==> config.mk <==
export PLATFORM = ihp-sg13g2
export DESIGN_NAME = mem_copy_engine_flat
export DESIGN_NICKNAME = d
export VERILOG_FILES = /design/src/rtl/mem_copy_engine_if.sv /design/src/rtl/mem_copy_engine.sv /design/src/flat_wrapper.sv
export SDC_FILE = /design/constraint.sdc
export NUM_CORES = 1
export LEC_CHECK = 0
export ABC_AREA = 1
export BUFFER_PORTS_ARGS = -buffer_cell sg13g2_buf_2
export CORE_ASPECT_RATIO = 0.75
export CORE_MARGIN = 20
export CORE_UTILIZATION = 53
export CTS_BUF_LIST = sg13g2_buf_4
export DETAILED_ROUTE_END_ITERATION = 7
export HOLD_SLACK_MARGIN = 0.08
export PLACE_DENSITY = 0.81
export SLEW_MARGIN = 0
export SYNTH_ARGS = -nofsm -noshare
export SYNTH_HDL_FRONTEND = slang
export SYNTH_SLANG_ARGS = --single-unit
==> constraint.sdc <==
create_clock -name clk -period 6.8 [get_ports clk]
set_input_delay 0.34 -clock clk [delete_from_list [all_inputs] [get_ports clk]]
set_output_delay 0.34 -clock clk [all_outputs]
set_load 0.01 [all_outputs]
==> src/rtl/mem_copy_engine_if.sv <==
// ----------------------------------------------------------------------------
// mem_copy_engine_if
// Single-port external memory bus as seen by a processor-style initiator.
//   memread   : initiator -> memory, high during a read cycle
//   memwrite  : initiator -> memory, high during a write cycle; the memory
//               commits writedata at adr on the next rising clock edge
//   adr       : initiator -> memory, byte address
//   writedata : initiator -> memory, write data
//   memdata   : memory -> initiator, combinational read data for adr
// Modports: master (the copy engine), slave (the memory).
// ----------------------------------------------------------------------------
interface mem_copy_engine_if #(
  parameter int WIDTH = 32
);
  logic             memread;
  logic             memwrite;
  logic [WIDTH-1:0] adr;
  logic [WIDTH-1:0] writedata;
  logic [WIDTH-1:0] memdata;

  modport master (
    output memread,
    output memwrite,
    output adr,
    output writedata,
    input  memdata
  );

  modport slave (
    input  memread,
    input  memwrite,
    input  adr,
    input  writedata,
    output memdata
  );
endinterface

==> src/rtl/mem_copy_engine.sv <==
// ----------------------------------------------------------------------------
// mem_copy_engine
// DMA-style helper that copies len 32-bit words from src_adr to dst_adr over
// the single-port memory bus: one READ cycle (combinational memdata captured
// at the closing edge) followed by one WRITE cycle per word.
//
// Ports:
//   clk, reset          : clock, asynchronous active-high reset
//   start               : copy request, sampled only while idle
//   src_adr, dst_adr    : word-aligned byte addresses
//   len                 : word count (0 allowed)
//   busy                : high whenever the engine is not idle
//   done                : one-cycle pulse in the finishing cycle
//   err                 : one-cycle pulse after a misaligned start is rejected
//   count               : words written in the current / last copy
//   dbg_state           : current FSM state (IDLE=0, READ=1, WRITE=2, FIN=3)
//   mem                 : memory bus, master side
//
// Handshake: there is no ready on start. A request is taken at a rising edge
// where the engine is idle and start=1; it is answered either by busy rising
// (accepted) or by an err pulse (rejected). While busy=1, start, src_adr,
// dst_adr and len are ignored. On the memory side every cycle with memread or
// memwrite high is a complete transfer; the memory never stalls.
// ----------------------------------------------------------------------------
module mem_copy_engine #(
  parameter int WIDTH   = 32,
  parameter int LENBITS = 8
) (
  input  logic               clk,
  input  logic               reset,
  input  logic               start,
  input  logic [WIDTH-1:0]   src_adr,
  input  logic [WIDTH-1:0]   dst_adr,
  input  logic [LENBITS-1:0] len,
  output logic               busy,
  output logic               done,
  output logic               err,
  output logic [LENBITS-1:0] count,
  output logic [1:0]         dbg_state,
  mem_copy_engine_if.master  mem
);

  typedef enum logic [1:0] {
    S_IDLE  = 2'd0,
    S_READ  = 2'd1,
    S_WRITE = 2'd2,
    S_FIN   = 2'd3
  } state_t;

  state_t             state_q, state_d;
  logic [WIDTH-1:0]   src_q, src_d;
  logic [WIDTH-1:0]   dst_q, dst_d;
  logic [WIDTH-1:0]   data_q, data_d;
  logic [LENBITS-1:0] rem_q, rem_d;
  logic [LENBITS-1:0] count_q, count_d;
  // Registered bus / status outputs, computed from the next state so they
  // are plain flop outputs that still follow the Moore state exactly.
  logic               memread_q, memread_d;
  logic               memwrite_q, memwrite_d;
  logic [WIDTH-1:0]   adr_q, adr_d;
  logic               busy_q, busy_d;
  logic               done_q, done_d;
  logic               err_q, err_d;

  always_comb begin
    state_d = state_q;
    src_d   = src_q;
    dst_d   = dst_q;
    data_d  = data_q;
    rem_d   = rem_q;
    count_d = count_q;
    err_d   = 1'b0;

    case (state_q)
      S_IDLE: begin
        if (start) begin
          if (src_adr[1:0] == 2'b00 && dst_adr[1:0] == 2'b00) begin
            src_d   = src_adr;
            dst_d   = dst_adr;
            rem_d   = len;
            count_d = '0;
            state_d = (len == '0) ? S_FIN : S_READ;
          end else begin
            err_d = 1'b1;
          end
        end
      end
      S_READ: begin
        data_d  = mem.memdata;
        src_d   = src_q + WIDTH'(4);
        state_d = S_WRITE;
      end
      S_WRITE: begin
        dst_d   = dst_q + WIDTH'(4);
        count_d = count_q + LENBITS'(1);
        rem_d   = rem_q - LENBITS'(1);
        state_d = (rem_q == LENBITS'(1)) ? S_FIN : S_READ;
      end
      default: begin
        state_d = S_IDLE;
      end
    endcase

    memread_d  = (state_d == S_READ);
    memwrite_d = (state_d == S_WRITE);
    busy_d     = (state_d != S_IDLE);
    done_d     = (state_d == S_FIN);
    // src_d/dst_d already hold the pointer the next cycle will use.
    if (state_d == S_READ) begin
      adr_d = src_d;
    end else if (state_d == S_WRITE) begin
      adr_d = dst_d;
    end else begin
      adr_d = '0;
    end
  end

  always_ff @(posedge clk or posedge reset) begin
    if (reset) begin
      state_q    <= S_IDLE;
      src_q      <= '0;
      dst_q      <= '0;
      data_q     <= '0;
      rem_q      <= '0;
      count_q    <= '0;
      memread_q  <= 1'b0;
      memwrite_q <= 1'b0;
      adr_q      <= '0;
      busy_q     <= 1'b0;
      done_q     <= 1'b0;
      err_q      <= 1'b0;
    end else begin
      state_q    <= state_d;
      src_q      <= src_d;
      dst_q      <= dst_d;
      data_q     <= data_d;
      rem_q      <= rem_d;
      count_q    <= count_d;
      memread_q  <= memread_d;
      memwrite_q <= memwrite_d;
      adr_q      <= adr_d;
      busy_q     <= busy_d;
      done_q     <= done_d;
      err_q      <= err_d;
    end
  end

  assign busy          = busy_q;
  assign done          = done_q;
  assign err           = err_q;
  assign count         = count_q;
  assign dbg_state     = state_q;
  assign mem.memread   = memread_q;
  assign mem.memwrite  = memwrite_q;
  assign mem.adr       = adr_q;
  assign mem.writedata = data_q;

endmodule

==> src/flat_wrapper.sv <==
// flat-port wrapper written by rule: the top's interface ports become plain ports
module mem_copy_engine_flat 
#(
  parameter int WIDTH   = 32,
  parameter int LENBITS = 8
)
  (clk, reset, start, src_adr, dst_adr, len, busy, done, err, count, dbg_state, mem_memread, mem_memwrite, mem_adr, mem_writedata, mem_memdata);
  mem_copy_engine_if #(.WIDTH(WIDTH)) mem_i ();
  input  logic clk;
  input  logic reset;
  input  logic start;
  input  logic [WIDTH-1:0] src_adr;
  input  logic [WIDTH-1:0] dst_adr;
  input  logic [LENBITS-1:0] len;
  output logic busy;
  output logic done;
  output logic err;
  output logic [LENBITS-1:0] count;
  output logic [1:0] dbg_state;
  output wire logic [$bits(mem_i.memread)-1:0] mem_memread;
  output wire logic [$bits(mem_i.memwrite)-1:0] mem_memwrite;
  output wire logic [$bits(mem_i.adr)-1:0] mem_adr;
  output wire logic [$bits(mem_i.writedata)-1:0] mem_writedata;
  input wire logic [$bits(mem_i.memdata)-1:0] mem_memdata;
  assign mem_memread = mem_i.memread;
  assign mem_memwrite = mem_i.memwrite;
  assign mem_adr = mem_i.adr;
  assign mem_writedata = mem_i.writedata;
  assign mem_i.memdata = mem_memdata;
  mem_copy_engine #(.WIDTH(WIDTH), .LENBITS(LENBITS)) u_core (.clk(clk), .reset(reset), .start(start), .src_adr(src_adr), .dst_adr(dst_adr), .len(len), .busy(busy), .done(done), .err(err), .count(count), .dbg_state(dbg_state), .mem(mem_i));
endmodule
==> ihp-sg13g2_excerpts/config.mk <==
# From ihp-sg13g2/config.mk (excerpt)
# The design's config.mk overrides what is set with ?=.
export DONT_USE_CELLS += \
sg13g2_lgcp_1 \
sg13g2_sighold \
sg13g2_slgcp_1 \
sg13g2_dfrbp_2
export CORE_MARGIN ?= 17.5
export PLACE_DENSITY ?= 0.65
export MIN_ROUTING_LAYER    ?= Metal2
export MAX_ROUTING_LAYER    ?= Metal5
==> ihp-sg13g2_excerpts/tech.lef <==
# From ihp-sg13g2/lef/sg13g2_tech.lef (excerpt)
LAYER Metal2
  TYPE ROUTING ;
  DIRECTION VERTICAL ;
  PITCH 0.48 ;
  WIDTH 0.20 ;
END Metal2
LAYER Metal3
  TYPE ROUTING ;
  DIRECTION HORIZONTAL ;
  PITCH 0.42 ;
  WIDTH 0.20 ;
END Metal3
LAYER Metal4
  TYPE ROUTING ;
  DIRECTION VERTICAL ;
  PITCH 0.48 ;
  WIDTH 0.20 ;
END Metal4
LAYER Metal5
  TYPE ROUTING ;
  DIRECTION HORIZONTAL ;
  PITCH 0.42 ;
  WIDTH 0.20 ;
END Metal5
# From ihp-sg13g2/lef/sg13g2_stdcell.lef (excerpt)
SITE CoreSite
  CLASS CORE ;
  SIZE 0.48 BY 3.78 ;
END CoreSite
==> ihp-sg13g2_excerpts/setRC.tcl <==
# From ihp-sg13g2/setRC.tcl (excerpt)
# kohm/um and pF/um, for estimates until the routed wires are extracted.
set_layer_rc -layer Metal2 -resistance 2.53519E-03 -capacitance 1.69121E-04
set_layer_rc -layer Metal3 -resistance 1.54329E-03 -capacitance 1.82832E-04
set_layer_rc -layer Metal4 -resistance 6.31424E-04 -capacitance 1.66454E-04
set_layer_rc -layer Metal5 -resistance 6.84051E-04 -capacitance 8.57431E-05
set_wire_rc -signal -resistance 2.07259E-03 -capacitance 1.73072E-04
set_wire_rc -clock -resistance 2.48603E-03 -capacitance 1.44812E-04
==> ihp-sg13g2_excerpts/cells.lib <==
/* Parts of the Liberty data used for synthesis and timing (excerpt, values as in the source). It
   holds, for a selection of cell families, the type with the most instances after synthesis of the
   first run. Some cells of the worst setup path after layout of the first run are included. Some of
   that path's arcs have their delay table, in full. Other cells, attributes and tables are omitted.
   */
/* ihp-sg13g2/lib/sg13g2_stdcell_typ_1p20V_25C.lib */
library (sg13g2_stdcell_typ_1p20V_25C) {
  delay_model : table_lookup;
  capacitive_load_unit (1,pf);
  leakage_power_unit : "1pW";
  time_unit : "1ns";
  voltage_unit : "1V";
  nom_temperature : 25;
  nom_voltage : 1.2;
  operating_conditions (sg13g2_stdcell_typ_1p20V_25C) {
    process : 1;
    temperature : 25;
    voltage : 1.2;
  }
  lu_table_template (TIMING_DELAY_7x7ds1) {
    variable_1 : input_net_transition;
    variable_2 : total_output_net_capacitance;
  }
  cell (sg13g2_dfrbpq_1) {
    area : 48.9888;
    cell_leakage_power : 510.516;
    pin (Q) {
      direction : "output";
      function : "IQ";
      max_capacitance : 0.3;
      timing () {
        related_pin : "CLK";
        timing_sense : non_unate;
        timing_type : rising_edge;
        cell_rise (TIMING_DELAY_7x7ds1) {
          index_1 ("0.0186, 0.0966, 0.174, 0.3294, 0.6408, 1.263, 2.5074");
          index_2 ("0.001, 0.0234, 0.039, 0.0648, 0.108, 0.18, 0.3");
          values ( \
            "0.156312, 0.221556, 0.264872, 0.336742, 0.456284, 0.655461, 0.98727", \
            "0.193883, 0.259702, 0.303134, 0.374646, 0.494267, 0.693571, 1.02603", \
            "0.219552, 0.28525, 0.328671, 0.400172, 0.519756, 0.718981, 1.05283", \
            "0.258003, 0.323679, 0.367198, 0.438686, 0.558207, 0.75734, 1.0894", \
            "0.313349, 0.378983, 0.422406, 0.494019, 0.613563, 0.812697, 1.14462", \
            "0.389671, 0.455303, 0.498808, 0.570266, 0.689911, 0.889149, 1.22102", \
            "0.492522, 0.55849, 0.601935, 0.673454, 0.793027, 0.992345, 1.32417" \
          );
        }
      }
    }
    pin (CLK) {
      direction : "input";
      capacitance : 0.00276968;
      rise_capacitance : 0.00296935;
      fall_capacitance : 0.00253673;
    }
    pin (D) {
      direction : "input";
      capacitance : 0.00141962;
      rise_capacitance : 0.00140953;
      fall_capacitance : 0.00142972;
    }
    pin (RESET_B) {
      direction : "input";
      capacitance : 0.00508666;
      rise_capacitance : 0.00509659;
      fall_capacitance : 0.00507838;
    }
    ff (IQ,IQN) {
      clear : "RESET_B'";
      clocked_on : "CLK";
      next_state : "D";
    }
  }
  cell (sg13g2_inv_1) {
    area : 5.4432;
    cell_leakage_power : 63.0032;
    pin (Y) {
      direction : "output";
      function : "!(A)";
      max_capacitance : 0.3;
    }
    pin (A) {
      direction : "input";
      capacitance : 0.00286745;
      rise_capacitance : 0.0029192;
      fall_capacitance : 0.00281571;
    }
  }
  cell (sg13g2_nand2_1) {
    area : 7.2576;
    cell_leakage_power : 81.2456;
    pin (Y) {
      direction : "output";
      function : "!(A*B)";
      max_capacitance : 0.3;
    }
    pin (A) {
      direction : "input";
      capacitance : 0.00288593;
      rise_capacitance : 0.00292764;
      fall_capacitance : 0.00284422;
    }
    pin (B) {
      direction : "input";
      capacitance : 0.00297812;
      rise_capacitance : 0.00309603;
      fall_capacitance : 0.0028602;
    }
  }
  cell (sg13g2_nand2_2) {
    area : 10.8864;
    pin (Y) {
      direction : "output";
      function : "!(A*B)";
      max_capacitance : 0.6;
      timing () {
        related_pin : "A";
        timing_sense : negative_unate;
        timing_type : combinational;
        cell_rise (TIMING_DELAY_7x7ds1) {
          index_1 ("0.0186, 0.0966, 0.174, 0.3294, 0.6408, 1.263, 2.5074");
          index_2 ("0.001, 0.0468, 0.078, 0.1296, 0.216, 0.36, 0.6");
          values ( \
            "0.0204448, 0.0866931, 0.130066, 0.201709, 0.321519, 0.521535, 0.854174", \
            "0.0389719, 0.129352, 0.17423, 0.246253, 0.366263, 0.566894, 0.898911", \
            "0.0479238, 0.162963, 0.213153, 0.287989, 0.408361, 0.608127, 0.94122", \
            "0.0586559, 0.215349, 0.278572, 0.365618, 0.493871, 0.696396, 1.0294", \
            "0.0700427, 0.290943, 0.376267, 0.490198, 0.644725, 0.866484, 1.20814", \
            "0.0791267, 0.387389, 0.510154, 0.665455, 0.870482, 1.14542, 1.53377", \
            "0.0791996, 0.503868, 0.678895, 0.90381, 1.19155, 1.56492, 2.05927" \
          );
        }
      }
    }
    pin (A) {
      direction : "input";
      capacitance : 0.00559162;
      rise_capacitance : 0.00568422;
      fall_capacitance : 0.00549903;
    }
    pin (B) {
      direction : "input";
      capacitance : 0.00571313;
      rise_capacitance : 0.00595231;
      fall_capacitance : 0.00547395;
    }
  }
  cell (sg13g2_nor2_2) {
    area : 10.8864;
    pin (Y) {
      direction : "output";
      function : "!(A+B)";
      max_capacitance : 0.3;
      timing () {
        related_pin : "B";
        timing_sense : negative_unate;
        timing_type : combinational;
        cell_rise (TIMING_DELAY_7x7ds1) {
          index_1 ("0.0186, 0.0966, 0.174, 0.3294, 0.6408, 1.263, 2.5074");
          index_2 ("0.001, 0.0234, 0.039, 0.0648, 0.108, 0.18, 0.3");
          values ( \
            "0.0310609, 0.0993172, 0.144975, 0.219761, 0.344584, 0.552478, 0.899323", \
            "0.0515849, 0.133242, 0.179925, 0.255235, 0.380412, 0.588677, 0.935714", \
            "0.062146, 0.161613, 0.212425, 0.289809, 0.415365, 0.623506, 0.970105", \
            "0.0767924, 0.204997, 0.266687, 0.354271, 0.486423, 0.696637, 1.04305", \
            "0.0960221, 0.26652, 0.346924, 0.456857, 0.612191, 0.839146, 1.19266", \
            "0.121341, 0.34647, 0.454533, 0.599503, 0.797765, 1.07213, 1.46405", \
            "0.153764, 0.45101, 0.594452, 0.790402, 1.05603, 1.41106, 1.90204" \
          );
        }
      }
    }
    pin (A) {
      direction : "input";
      capacitance : 0.00580332;
      rise_capacitance : 0.0057576;
      fall_capacitance : 0.00584904;
    }
    pin (B) {
      direction : "input";
      capacitance : 0.00560432;
      rise_capacitance : 0.00575112;
      fall_capacitance : 0.00545751;
    }
  }
  cell (sg13g2_o21ai_1) {
    area : 9.072;
    cell_leakage_power : 126.64;
    pin (Y) {
      direction : "output";
      function : "!((A1+A2)*B1)";
      max_capacitance : 0.3;
    }
    pin (A1) {
      direction : "input";
      capacitance : 0.00337155;
      rise_capacitance : 0.00346418;
      fall_capacitance : 0.00327892;
    }
    pin (A2) {
      direction : "input";
      capacitance : 0.0033406;
      rise_capacitance : 0.00352754;
      fall_capacitance : 0.00315366;
    }
    pin (B1) {
      direction : "input";
      capacitance : 0.00320963;
      rise_capacitance : 0.00329962;
      fall_capacitance : 0.00311964;
    }
  }
}
After elaboration in Yosys (flattened, before gate mapping)
Index checks and enable logic that the tools add are counted.
{ "op_classes": {"n_reduce_logical": 8, "muxes": 22, "eq_ne": 8, "addsub": 4} }
{ "ops": {"columns": ["operator", "count"], "rows": [
  ["$mux 32", 6],
  ["$pmux 32 s2", 2],
  ["$add 32x3->32 const B", 2],
  ["$mux 8", 4],
  ["$pmux 8 s2", 2],
  ["$add 8x1->8 const B", 1],
  ["$eq 8x1->1 const B", 1],
  ["$logic_not 8->1", 1],
  ["$mux 2", 4],
  ["$sub 8x1->8 const B", 1],
  ["$eq 2x2->1 const B", 3],
  ["$logic_not 2->1", 3],
  ["$pmux 2 s3", 1],
  ["$eq 2x1->1 const B", 2],
  ["$reduce_bool 2->1", 2],
  ["$mux 1", 3],
  ["$reduce_and 3->1", 1],
  ["$ne 2x1->1 const B", 1],
  ["$ne 2x2->1 const B", 1],
  ["$logic_and 1x1->1", 1]
]} }
{ "word_totals": {"out_inout_bits": 79, "ff_bits": 151, "input_bits": 107, "word_cells": 54} }

Longest topological paths before layout
Gate-level depths: netlist of the first run.
{ "depth": {"ltp_word": 8, "depth_mapped": 16, "ltp_nobuf": 16} }

Least setup slack after synthesis of the first run
OpenSTA, ideal clock, no wires.
{ "synth_path": {"path_type": "reg2reg", "from": "reg u_core.dst_q[8]", "to": "reg u_core.dst_q[31]", "setup_slack_ps": 4688, "t_arrival_ps": 1994, "n_path_buf": 1, "path_stages_with_launch": 16, "period_less_slack_ps": 2112, "setup_ps": 119, "path_cell_list": "dfrbpq_1 nand3_1 nor2_2 nand4_1 nor3_2 nand4_1 nor3_2 nand4_1 nor3_2 nand3_1 buf_4 nor3_2 nand2_2 nand2_2 nand3_1 nand2_1"} }
{ "synth_via": {"elab_chain_len": 2} }
{ "synth_lines": {"columns": ["item", "line", "source"], "rows": [
  ["start: declaration", "mem_copy_engine.sv:52", "logic [WIDTH-1:0] dst_q, dst_d;"],
  ["start signal: assignment", "mem_copy_engine.sv:135", "dst_q <= dst_d;"],
  ["$add 32x3->32", "mem_copy_engine.sv:94", "dst_d = dst_q + WIDTH'(4);"],
  ["$pmux 32 s2", "mem_copy_engine.sv:74", "case (state_q)"],
  ["named net u_core.dst_d[31]", "mem_copy_engine.sv:52", null]
]} }
The timed path passes the listed nets, and every way through them passes these cells.
A chain may end at the register's enable or synchronous reset.

Worst setup path in the final report of the first run
Same ends and word-level chain as after synthesis.

Use of the excerpt's cells after synthesis of the first run
{ "synth_cells_by_type": {"columns": ["cell_type", "count", "area_um2"], "rows": [
  ["dfrbpq_1", 151, 7397.3],
  ["nand2_1", 93, 675.0],
  ["o21ai_1", 72, 653.2],
  ["inv_1", 71, 386.5],
  ["nand2_2", 4, 43.5],
  ["nor2_2", 2, 21.8],
  ["types not in the excerpt (21)", 338, 3427.5],
  ["total", 731, 12604.8]
]} }

Cell delays on the worst setup path of the routed design of the first run
Loads are pin plus wire capacitance. Wire resistance can move a delay away from a plain table lookup.
{ "layout_launch": {"path_type": "reg2reg", "launch_clock_arrival_ns": 0.3854} }
{ "layout_arcs": {"columns": ["cell_type", "arc", "edge_in_out", "input_wire_delay_ns", "input_slew_ns", "output_load_pF", "arc_delay_ns", "out_arrival_ns"], "rows": [
  ["dfrbpq_1", "CLK->Q", "rise->rise", 0.0000, 0.0418, 0.0156, 0.2100, 0.5953],
  ["nand3_1", "B->Y", "rise->fall", 0.0000, 0.0713, 0.0087, 0.1191, 0.7145],
  ["nor2_2", "B->Y", "fall->rise", 0.0001, 0.0957, 0.0129, 0.0946, 0.8092],
  ["nand4_1", "A->Y", "rise->fall", 0.0001, 0.0792, 0.0218, 0.2484, 1.0577],
  ["nor3_2", "C->Y", "fall->rise", 0.0002, 0.2647, 0.0199, 0.1992, 1.2571],
  ["nand4_1", "A->Y", "rise->fall", 0.0002, 0.1829, 0.0226, 0.2990, 1.5563],
  ["nor3_2", "C->Y", "fall->rise", 0.0001, 0.2868, 0.0186, 0.1975, 1.7539],
  ["nand4_1", "A->Y", "rise->fall", 0.0001, 0.1788, 0.0244, 0.3119, 2.0659],
  ["nor3_2", "C->Y", "fall->rise", 0.0005, 0.2973, 0.0182, 0.1975, 2.2639],
  ["nand3_1", "A->Y", "rise->fall", 0.0002, 0.1780, 0.0216, 0.2403, 2.5044],
  ["nor3_2", "C->Y", "fall->rise", 0.0003, 0.2171, 0.0194, 0.1857, 2.6904],
  ["nand2_2", "A->Y", "rise->fall", 0.0002, 0.1733, 0.0115, 0.0936, 2.7842],
  ["nand2_2", "A->Y", "fall->rise", 0.0001, 0.0687, 0.0035, 0.0368, 2.8211],
  ["nand3_1", "A->Y", "rise->fall", 0.0000, 0.0273, 0.0044, 0.0674, 2.8884],
  ["nand2_1", "A->Y", "fall->rise", 0.0000, 0.0689, 0.0029, 0.0429, 2.9314]
]} }
{ "layout_path_end": {"t_arrival_ns": 2.9314, "required_time_ns": 7.0618, "setup_slack_ns": 4.1303} }

==> impl_results.md, run 1 <==
- Status: finished, violations left
- Failing checks: max-fanout violations
- Hold Path End: u_core.err
- Reg2reg end: u_core.dst_q[31]
- Yosys cell types: 27
- Clk Tree Root Cell: buf_4
- P&R area growth vs syn: 21.3%
- N_diodes: 0
- Final min period: roughly 2.7 ns
- Achievable Freq: between 300 and 400 MHz
- Global-route wire length before repair: ~42 mm
- Via count: just over 6000
- CTS Hold Bufs: 0
- Post-CTS Resized: 0
- Row count: 34
- Total number of yosys warnings: 1
- Synth Register Bits: 151
- Pins over their fanout limit: 1
- RR Startpoint: u_core.dst_q[8]
- Req. time, crit path: 7.06 ns
- Clock tree buffer depth: 3
- HPWL Detailed: 22.5 mm
- Worst Tran Pin Value: 0.349 ns
- Peak supply drop: just under 3 mV
- Initial drt markers: around 350
- Pin count of the biggest net entering global routing: 17
- Pre-CTS setup slack: 4.20 ns
- Final worst slack: 4.13 ns
- Unrepaired setup endpoints after global routing: no
- Period utilization: 0.393
- Final nets: around 1100
- WHS: roughly 0.13 ns
- # Taps: 0
- Worst Path Arrival: 2.93 ns
- Critical path's most frequent cell: nor3_2
- Clock H-tree levels: 5
- Share of layout cells above drive strength 1: 0.242
- CTS Buf Count: 49
- DRT Wirelength: about 28 mm
- Max-cap violations: 0
- Die Y-Extent: about 170 um
- Endpoints failing setup: 0
- R2r setup slk: between 4 and 5 ns
- Postcts setup bufs: 0
- FF-to-FF path depth: 14
- PortBufs: ~190
- Crit. Startpoint: u_core.dst_q[8]
- Hold Crit Class: input port to register
- DRT Pass-1 Iters: 5
- Leakage: 0.561 uW
- Crit Path Category: register to register
- Clk Latency, worst-skew pair: 0.39 ns
- Slew Limit Fails: 0
- Top-area cell type share of the netlist area: 0.587
- Vias in the first global route: 6232
- Clock sink count: about 150
- Max incr delay on CP: roughly 0.31 ns
- Power per cell area: 201 nW/um2
- Setup_tns: 0 ns
- Drt via density: ~6.0
- Die area: about 38000 um2
- Syn_nets: 838
- Critical Path Fanout Max: 5
- Hold Path Origin: start
- Synth Area per Inst: approximately 17 um2
- Total track usage: 0.0962
- TritonCTS clock tree: built
- Antenna-violating nets left: 0
- Clock transition at path regs: 0.04 ns
- Critical Path Start Type: register
- Starting Density: 0.552
- Final hold vios: 0
- Crit end category: register
- Post-synth top area cell: dfrbpq_1
- CP Cell Sequence: nand3_1 -> nor2_2 -> nand4_1 -> nor3_2 -> nand4_1 -> nor3_2 -> nand4_1 -> nor3_2 -> nand3_1 -> nor3_2 -> nand2_2 -> nand2_2 -> nand3_1 -> nand2_1
- DR WL/cell: 27.6 um
- Drt drc: 0
- Top post-synthesis cells by area: dfrbpq_1 59%, nand2_1 5.4%, o21ai_1 5.2%, mux2_1 4.6%, a22oi_1 3.9%
- Relative slew margins: 0.861
- Cell Area, Synth: 12600 um2
- Slowest CP cell: nand4_1
- WHS Path Cells: 3
- Routability cong.: roughly 0.56
- Antenna violations before repair: 0
- Die width: 218 um
- Register area share after synthesis: 0.587
- Layout Skew: about 0.016 ns
- Core Region: between 20000 and 25000 um2
- Cells after synthesis: between 700 and 800
- IO Count: around 190
- GR Overflow Total: 0
-- routing by layer --
| layer | wire, um | GRT usage | vias to the layer above |
|---|---|---|---|
| Metal1 | - | - | 3174 |
| Metal2 | 14100 | 0.230 | 2784 |
| Metal3 | 13100 | 0.162 | 145 |
| Metal4 | 700 | 0 | 4 |
| Metal5 | 42 | 0 | - |
-- power breakdown --
group / internal [uW] / switching (uW)
Clock: 267 / 217
Sequential: 1700 / 146
Combinational: 332 / 419
-- metrics by stage --
step	std cells	util	cell area [um2]	total power, uW
floorplan	731	-	12600	2290
global placement	953	0.637	14500	2580
detailed placement	953	0.637	14500	2600
CTS	1011	0.670	15300	3090
global route	1011	0.670	15300	3230
finish	1011	0.670	15300	3080
-- logic make-up (layout without fill, tap and decap cells) --
kind of cell | after synthesis | after routing | share of synthesized area
simple gates | 288 | 288 | 0.191
xor+xnor | 2 | 2 | 0.00230
flops | 151 | 151 | 0.587
mux | 32 | 32 | 0.0461
compound gates | 157 | 157 | 0.124
buf+inv | 101 | 381 | 0.0498
-- cell type report --
class	count	area, um2
clock buffer	49	711
multi-input combinational	479	4580
sequential	151	7400
clock inverter	9	49.0
inverter	71	386
fill	1118	7540
timing repair buffer	252	2160
-- synthesized netlist by cell type, drive strengths merged --
cell type,count
xnor2,2
nor3,25
a22oi,45
a21oi,26
o21ai,72
buf,30
nand3,44
or4,1
nand2,97
nand4,7
mux2,32
nor2,67
inv,71
nor4,7
and2,15
nand2b,15
or2,1
a21o,10
nor2b,9
dfrbpq,151
a221oi,4
-- critical path: cells and delay by family (launching register included) --
kind | cells | cell delay, ns
flip-flops | 1 | 0.21
AND/OR/NAND/NOR | 14 | 2.34
-- state kept, by name (all words and copies together), names as in the netlist --
name / flops
u_core.dst_q: 32
u_core.mem.adr: 32
u_core.mem.memread: 1
u_core.mem.memwrite: 1
u_core.rem_q: 8
u_core.done: 1
u_core.src_q: 32
u_core.dbg_state: 2
u_core.err: 1
u_core.count: 8
u_core.mem.writedata: 32
u_core.busy: 1
-- placed cells by master (no fill, tap or decap), types with 15 or more instances in the layout --
cell and n:
o21ai_1 72, and2_1 15, nand2b_1 15, buf_2 185, nand3_1 44, nor3_1 21, a21oi_1 26, mux2_1 32
nand2_1 93, dfrbpq_1 151, inv_1 80, a22oi_1 45, buf_1 67, nor2_1 65, buf_4 49
-- how the worst max path moves through the flow --
stage	to	cells past startpoint
2_1_floorplan	u_core.busy	1
5_1_grt	u_core.dst_q[31]	14
4_1_cts	u_core.dst_q[31]	14
6_report	u_core.dst_q[31]	14
3_5_place_dp	u_core.dst_q[31]	14
3_3_place_gp	u_core.dst_q[31]	14
Power figures use the tool's default switching activity.
==> run 2, diff against run 1 <==
Clock period 6.8 ns to 2.5 ns, I/O delays scaled along.
==> run 2 against run 1 <==
  * The run still ends with max-fanout violations unresolved
  * Critical path depth increased by 4
  * Design area increased by 12%
  * Via count increased by 12%
  * Die area unchanged
  * Clock power increased to 2.8 times the previous value
  * Global-route usage increased by 1.4 points
  * Wire length increased by 16%
  * Total power increased to 2.8 times the previous value
  * Non-clock buffer count increased by 111
  * Final cell count increased by 11%
  * Critical path type unchanged
  * Critical endpoint is now u_core.mem.adr[31]
  * Highest routed layer unchanged
==> impl_results.md, run 2 (synthesis gave the netlist of run 1 again) <==
- Status: finished, violations left (unchanged)
- Failing checks: max-fanout violations (unchanged)
- Slowest CP cell: nor4_2 (was nand4_1)
- Via count: 6839 (was 6107)
- Clock sink count: 151 (unchanged)
- Clk Latency, worst-skew pair: 0.39 ns (about the same)
- Layout Skew: 0.0142 ns (was 0.0165 ns)
- Die width: 218 um (unchanged)
- Starting Density: 0.552 (unchanged)
- CP Cell Sequence: nand2_1 -> nor2_1 -> nand2_1 -> nor3_2 -> nand4_1 -> buf_2 -> nor3_1 -> nand3_1 -> nor4_2 -> nand4_1 -> buf_1 -> nor2_2 -> nand2_1 -> nand2b_1 -> nand3_1 -> nand2_1 -> nand2_1 -> nand2_1 (was nand3_1 -> nor2_2 -> nand4_1 -> nor3_2 -> nand4_1 -> nor3_2 -> nand4_1 -> nor3_2 -> nand3_1 -> nor3_2 -> nand2_2 -> nand2_2 -> nand3_1 -> nand2_1)
- Total track usage: 0.110 (was 0.0962)
- Vias in the first global route: 6845 (was 6232)
- Slew Limit Fails: 0 (unchanged)
- CTS Buf Count: 49 (unchanged)
- Crit end category: register (unchanged)
- Crit Path Category: register to register (unchanged)
- P&R area growth vs syn: 35.3% (was 21.3%)
- Drt drc: 0 (unchanged)
- Cell Area, Placed: 14600 um2 (was 14500 um2)
- DRT Wirelength: 32.4 mm (was 27.9 mm)
- Clock H-tree levels: 5 (unchanged)
- GR Util Metal2: 0.261 (was 0.230)
- Antenna violations before repair: 0 (unchanged)
- Max incr delay on CP: 0.26 ns (was 0.31 ns)
- Relative slew margins: 0.843 (was 0.861)
- Critical path's most frequent cell: nand2_1 (was nor3_2)
- Worst Tran Pin Value: 0.394 ns (was 0.349 ns)
- Leakage: 0.507 uW (was 0.561 uW)
- Pin count of the biggest net entering global routing: 17 (unchanged)
- N_diodes: 0 (unchanged)
- Power per cell area: 503 nW/um2 (was 201 nW/um2)
- HPWL Detailed: 22.3 mm (was 22.5 mm)
- Initial drt markers: 425 (was 354)
- Die Y-Extent: 174 um (unchanged)
- Clk Tree Root Cell: buf_4 (unchanged)
- Pins over their fanout limit: 1 (unchanged)
- Setup_tns: 0 ns (unchanged)
- Die area: 37900 um2 (unchanged)
- GR Util Metal3: 0.185 (was 0.162)
- Final min period: 2.28 ns (was 2.67 ns)
- Period utilization: 0.913 (was 0.393)
- Final nets: 1222 (was 1111)
- WHS: 0.248 ns (was 0.131 ns)
- Antenna-violating nets left: 0 (unchanged)
- Commonest non-fill, non-tap cell in the layout: buf_2 (unchanged)
- Hold Crit Class: input port to register (unchanged)
- Clock tree buffer depth: 3 (unchanged)
- Critical Path Start Type: register (unchanged)
- DRT Pass-1 Iters: 5 (unchanged)
- Final worst slack: 0.218 ns (was 4.13 ns)
- Req. time, crit path: 2.76 ns (was 7.06 ns)
- Final hold vios: 0 (unchanged)
- Final core utilization: 0.747 (was 0.670)
- TritonCTS clock tree: built (unchanged)
- Design area: 17100 um2 (was 15300 um2)
- PortBufs: 185 (unchanged)
- Core Region: 22800 um2 (unchanged)
- Global-route wire length before repair: 48.1 mm (was 42.3 mm)
- Critical Path Fanout Max: 5 (unchanged)
- Fillers: 902 (was 1118)
- DR WL/cell: 28.9 um (was 27.6 um)
- IO Count: 186 (unchanged)
- Clock transition at path regs: 0.04 ns (about the same)
- Endpoints failing setup: 0 (unchanged)
- Drt via density: 6.10 (was 6.04)
- Row count: 34 (unchanged)
- GR Overflow Total: 0 (unchanged)
- Achievable Freq: 438 MHz (was 375 MHz)
- # Taps: 0 (unchanged)
- Max-cap violations: 0 (unchanged)
- Global routing's busiest layer: Metal2 (unchanged)
- Pre-CTS setup slack: 0.180 ns (was 4.20 ns)
- Commonest cells after routing, fill and taps aside: 189 x buf_2, 151 x dfrbpq_1, 103 x dlygate4sd3_1, 93 x nand2_1, 79 x inv_1 (was 185 x buf_2, 151 x dfrbpq_1, 93 x nand2_1, 80 x inv_1, 72 x o21ai_1)
- Routability cong.: 0.561 (was 0.557)
- Metal4 GRT Util: 0.00381 (was 0)
- Worst Path Arrival: 2.55 ns (was 2.93 ns)
- Share of layout cells above drive strength 1: 0.225 (was 0.242)
- Peak supply drop: 10.9 mV (was 2.93 mV)
==> run 2: where the power goes <==
part           switching [uW]  internal (uW)
Sequential                413           4620
Clock                     628            726
Combinational            1210            992
Total                    2250           6340
==> run 2: critical path, delay by kind of cell (launching register included) <==
kind / cells / cell delay [ns]
simple gates: 16 / 1.73
buf+inv: 2 / 0.24
flops: 1 / 0.20
==> run 2: final timing paths <==
kind / startpoint / endpoint / slack [ns] / depth (start not counted)
max: u_core.src_q[8] / u_core.mem.adr[31] / 0.22 / 18
min: dst_adr[1] / u_core.dst_q[10] / 0.25 / 5
max reg2reg: u_core.src_q[8] / u_core.mem.adr[31] / 0.22 / 18
min reg2reg: u_core.src_q[0] / u_core.src_q[0] / 0.27 / 1
max in group asynchronous: reset / u_core.src_q[21] / 1.38 / 6
min in group asynchronous: reset / u_core.mem.writedata[29] / 0.40 / 3
==> run 2: area by class of cell <==
class | instances | area [um2] | area share
clock buffer | 49 | 711 | 0.0417
clock inverter | 9 | 49.0 | 0.00287
sequential | 151 | 7400 | 0.434
inverter | 71 | 388 | 0.0228
multi-input combinational | 479 | 4590 | 0.269
timing repair buffer | 363 | 3920 | 0.230
==> run 2: metal layers <==
| metal | wire, um | part of all wire |
|---|---|---|
| Metal2 | 16000 | 0.49 |
| Metal5 | 54 | 0.0017 |
| Metal3 | 14900 | 0.46 |
| Metal4 | 1440 | 0.044 |
==> run 2: through the flow <==
| stage | cells | total power [uW] |
|---|---|---|
| floorplan | 731 | 6200 |
| global placement | 955 | 7010 |
| detailed placement | 955 | 7080 |
| CTS | 1116 | 8510 |
| global route | 1122 | 8960 |
| finish | 1122 | 8590 |
==> run 2: repair_timing <==
item                                    CTS  global route
endpoints found under the hold margin   130             0
setup buffers                             0             6
resized for setup                         0             2
hold buffers                            103             0
endpoints found under the setup margin    0             8
==> run 3, diff against run 2 <==
Settings changed: CORE_ASPECT_RATIO 0.75 to default.
==> run 3 against run 2 <==
  * The flow still finishes with violations (max-fanout violations)
  * Global-route usage hardly changed
  * Register-to-register slack lost 0.06 ns
  * Clock skew shrank 0.0030 ns
  * Combinational power about the same
  * Count of clock-buffer cells in the layout is the same
  * Largest cell class unchanged
  * Largest power group unchanged
  * Die area shrank 0.34%
==> impl_results.md, run 3 (synthesis gave the netlist of run 1 again) <==
- Clk Tree Root Cell: buf_4 (unchanged)
- N_diodes: 0 (unchanged)
- Routability cong.: 0.524 (was 0.561)
- Peak supply drop: 7.42 mV (was 10.9 mV)
- Failing checks: max-fanout violations (unchanged)
- TritonCTS clock tree: built (unchanged)
- Final hold vios: 0 (unchanged)
- R2r setup slk: 0.16 ns (was 0.22 ns)
- Max incr delay on CP: 0.28 ns (was 0.26 ns)
- Leakage: 0.529 uW (was 0.507 uW)
- Period utilization: 0.937 (was 0.913)
- Hold Path End: u_core.dst_q[10] (unchanged)
- FF-to-FF path depth: 17 (was 18)
- Metal2 WL: 16.7 mm (was 16.0 mm)
- Crit end category: register (unchanged)
- Clk Latency, worst-skew pair: 0.40 ns (was 0.39 ns)
- Tot Pwr: 8560 uW (was 8590 uW)
- Commonest cells after routing, fill and taps aside: 186 x buf_2, 151 x dfrbpq_1, 103 x dlygate4sd3_1, 93 x nand2_1, 79 x inv_1 (was 189 x buf_2, 151 x dfrbpq_1, 103 x dlygate4sd3_1, 93 x nand2_1, 79 x inv_1)
- Row count: 40 (was 34)
- Worst Tran Pin Value: 0.385 ns (was 0.394 ns)
- PortBufs: 185 (unchanged)
- Critical Path Fanout Max: 5 (unchanged)
- Drt via density: 6.05 (was 6.10)
- RR Startpoint: u_core.src_q[6] (was u_core.src_q[8])
- Global-route wire length before repair: 46.5 mm (was 48.1 mm)
- Clock transition at path regs: 0.04 ns (about the same)
- Design area: 17000 um2 (was 17100 um2)
- DRT Pass-1 Iters: 4 (was 5)
- GR Overflow Total: 0 (unchanged)
- Antenna violations before repair: 0 (unchanged)
- Starting Density: 0.543 (was 0.552)
- Setup_tns: 0 ns (unchanged)
- Die Y-Extent: 194 um (was 174 um)
- Commonest non-fill, non-tap cell in the layout: buf_2 (unchanged)
- Final nets: 1222 (unchanged)
- Slew Limit Fails: 0 (unchanged)
- Worst Path Arrival: 2.62 ns (was 2.55 ns)
- Core Region: 23200 um2 (was 22800 um2)
- Die area: 37700 um2 (was 37900 um2)
- Antenna-violating nets left: 0 (unchanged)
- Req. time, crit path: 2.78 ns (was 2.76 ns)
- Die width: 194 um (was 218 um)
- Crit Path Category: register to register (unchanged)
- Pin count of the biggest net entering global routing: 17 (unchanged)
- Clock sink count: 151 (unchanged)
- Drt drc: 0 (unchanged)
- CP Cell Sequence: nand2_1 -> nor2_1 -> nand2_1 -> nor3_2 -> nand4_1 -> nor3_1 -> nand3_1 -> nor4_2 -> nand4_1 -> buf_4 -> nor2_1 -> nand2_1 -> nand2b_1 -> nand3_1 -> nand2_1 -> nand2_1 -> nand2_1 (was nand2_1 -> nor2_1 -> nand2_1 -> nor3_2 -> nand4_1 -> buf_2 -> nor3_1 -> nand3_1 -> nor4_2 -> nand4_1 -> buf_1 -> nor2_2 -> nand2_1 -> nand2b_1 -> nand3_1 -> nand2_1 -> nand2_1 -> nand2_1)
- Clock tree buffer depth: 3 (unchanged)
- Relative slew margins: 0.846 (was 0.843)
- DRT Wirelength: 31.2 mm (was 32.4 mm)
- Max-cap violations: 0 (unchanged)
- WHS: 0.227 ns (was 0.248 ns)
- IO Count: 186 (unchanged)
- Status: finished, violations left (unchanged)
- Cell Area, Placed: 14600 um2 (about the same)
- Reg2reg end: u_core.mem.adr[31] (unchanged)
- Metal3 WL: 12.8 mm (was 14.9 mm)
- CP delay by family, top: simple AND/OR/NAND/NOR gates (unchanged)
- Endpoints failing setup: 0 (unchanged)
- DR top layer: Metal5 (unchanged)
- Routed length on Metal4: 1.65 mm (was 1.44 mm)
- Vias in the first global route: 6754 (was 6845)
- P&R area growth vs syn: 35.2% (was 35.3%)
- Initial drt markers: 507 (was 425)
- Layout Skew: 0.0113 ns (was 0.0142 ns)
- Critical path's most frequent cell: nand2_1 (unchanged)
- Slowest CP cell: nor4_2 (unchanged)
- # Taps: 0 (unchanged)
- CP bufs+invs: 1 (was 2)
- Achievable Freq: 427 MHz (was 438 MHz)
- Hold Crit Class: input port to register (unchanged)
- Clock H-tree levels: 5 (unchanged)
- Critical Path Start Type: register (unchanged)
- WHS Path Cells: 5 (unchanged)
- Pins over their fanout limit: 1 (unchanged)
- HPWL Detailed: 21.9 mm (was 22.3 mm)
- Via count: 6789 (was 6839)
- Hold Path Origin: dst_adr[1] (unchanged)
- Final min period: 2.34 ns (was 2.28 ns)
- Power per cell area: 502 nW/um2 (was 503 nW/um2)
- DR WL/cell: 27.8 um (was 28.9 um)
- Total track usage: 0.110 (about the same)
- CTS Buf Count: 49 (unchanged)
- Share of layout cells above drive strength 1: 0.222 (was 0.225)
-- run 3: through the flow --
step,worst slack [ns],util,instances
after CTS,0.151,0.733,1119
after global routing,-0.0574,0.734,1122
after floorplan,0.388,-,731
after global placement,0.264,0.627,958
final,0.157,0.734,1122
after detailed placement,0.154,0.627,958
-- run 3: worst register-to-register path: stages (launching register included) --
cell	delay, ns
dfrbpq_1	0.22
nand2_1	0.07
nor2_1	0.07
nand2_1	0.13
nor3_2	0.14
nand4_1	0.21
nor3_1	0.17
nand3_1	0.18
nor4_2	0.28
nand4_1	0.18
buf_4	0.12
nor2_1	0.10
nand2_1	0.09
nand2b_1	0.05
nand3_1	0.07
nand2_1	0.05
nand2_1	0.05
nand2_1	0.03
-- run 3: worst max-delay path by stage --
stage	cells past startpoint	start	endpoint
3_3_place_gp	16	u_core.src_q[8]	u_core.mem.adr[31]
6_report	17	u_core.src_q[6]	u_core.mem.adr[31]
2_1_floorplan	15	u_core.dst_q[8]	u_core.dst_q[31]
5_1_grt	17	u_core.src_q[6]	u_core.mem.adr[29]
4_1_cts	16	u_core.src_q[6]	u_core.mem.adr[31]
3_5_place_dp	16	u_core.src_q[8]	u_core.mem.adr[31]
-- run 3: layout make-up --
| class | count | area (um2) |
|---|---|---|
| clock inverters | 9 | 49.0 |
| multi-input cells | 479 | 4590 |
| repair buffers | 363 | 3910 |
| inverters | 71 | 388 |
| clock buffers | 49 | 711 |
| fillers | 969 | 6180 |
| flip-flops and latches | 151 | 7400 |
-- run 3: repair_timing --
action	4_1_cts	5_1_grt
gates resized for setup	0	1
hold buffers	103	0
setup buffers	0	3
setup endpoints to repair	0	8
hold endpoints to repair	135	0
-- run 3: metal layers --
metal | global-route usage | up-vias
Metal5 | 0 | -
Metal2 | 0.292 | 3120
Metal3 | 0.159 | 281
Metal4 | 0.00383 | 8
Metal1 | - | 3380
-- run 3: power by group --
part,internal (uW),switching [uW]
Combinational,996,1170
Clock,726,637
Sequential,4620,410
Total,6340,2220
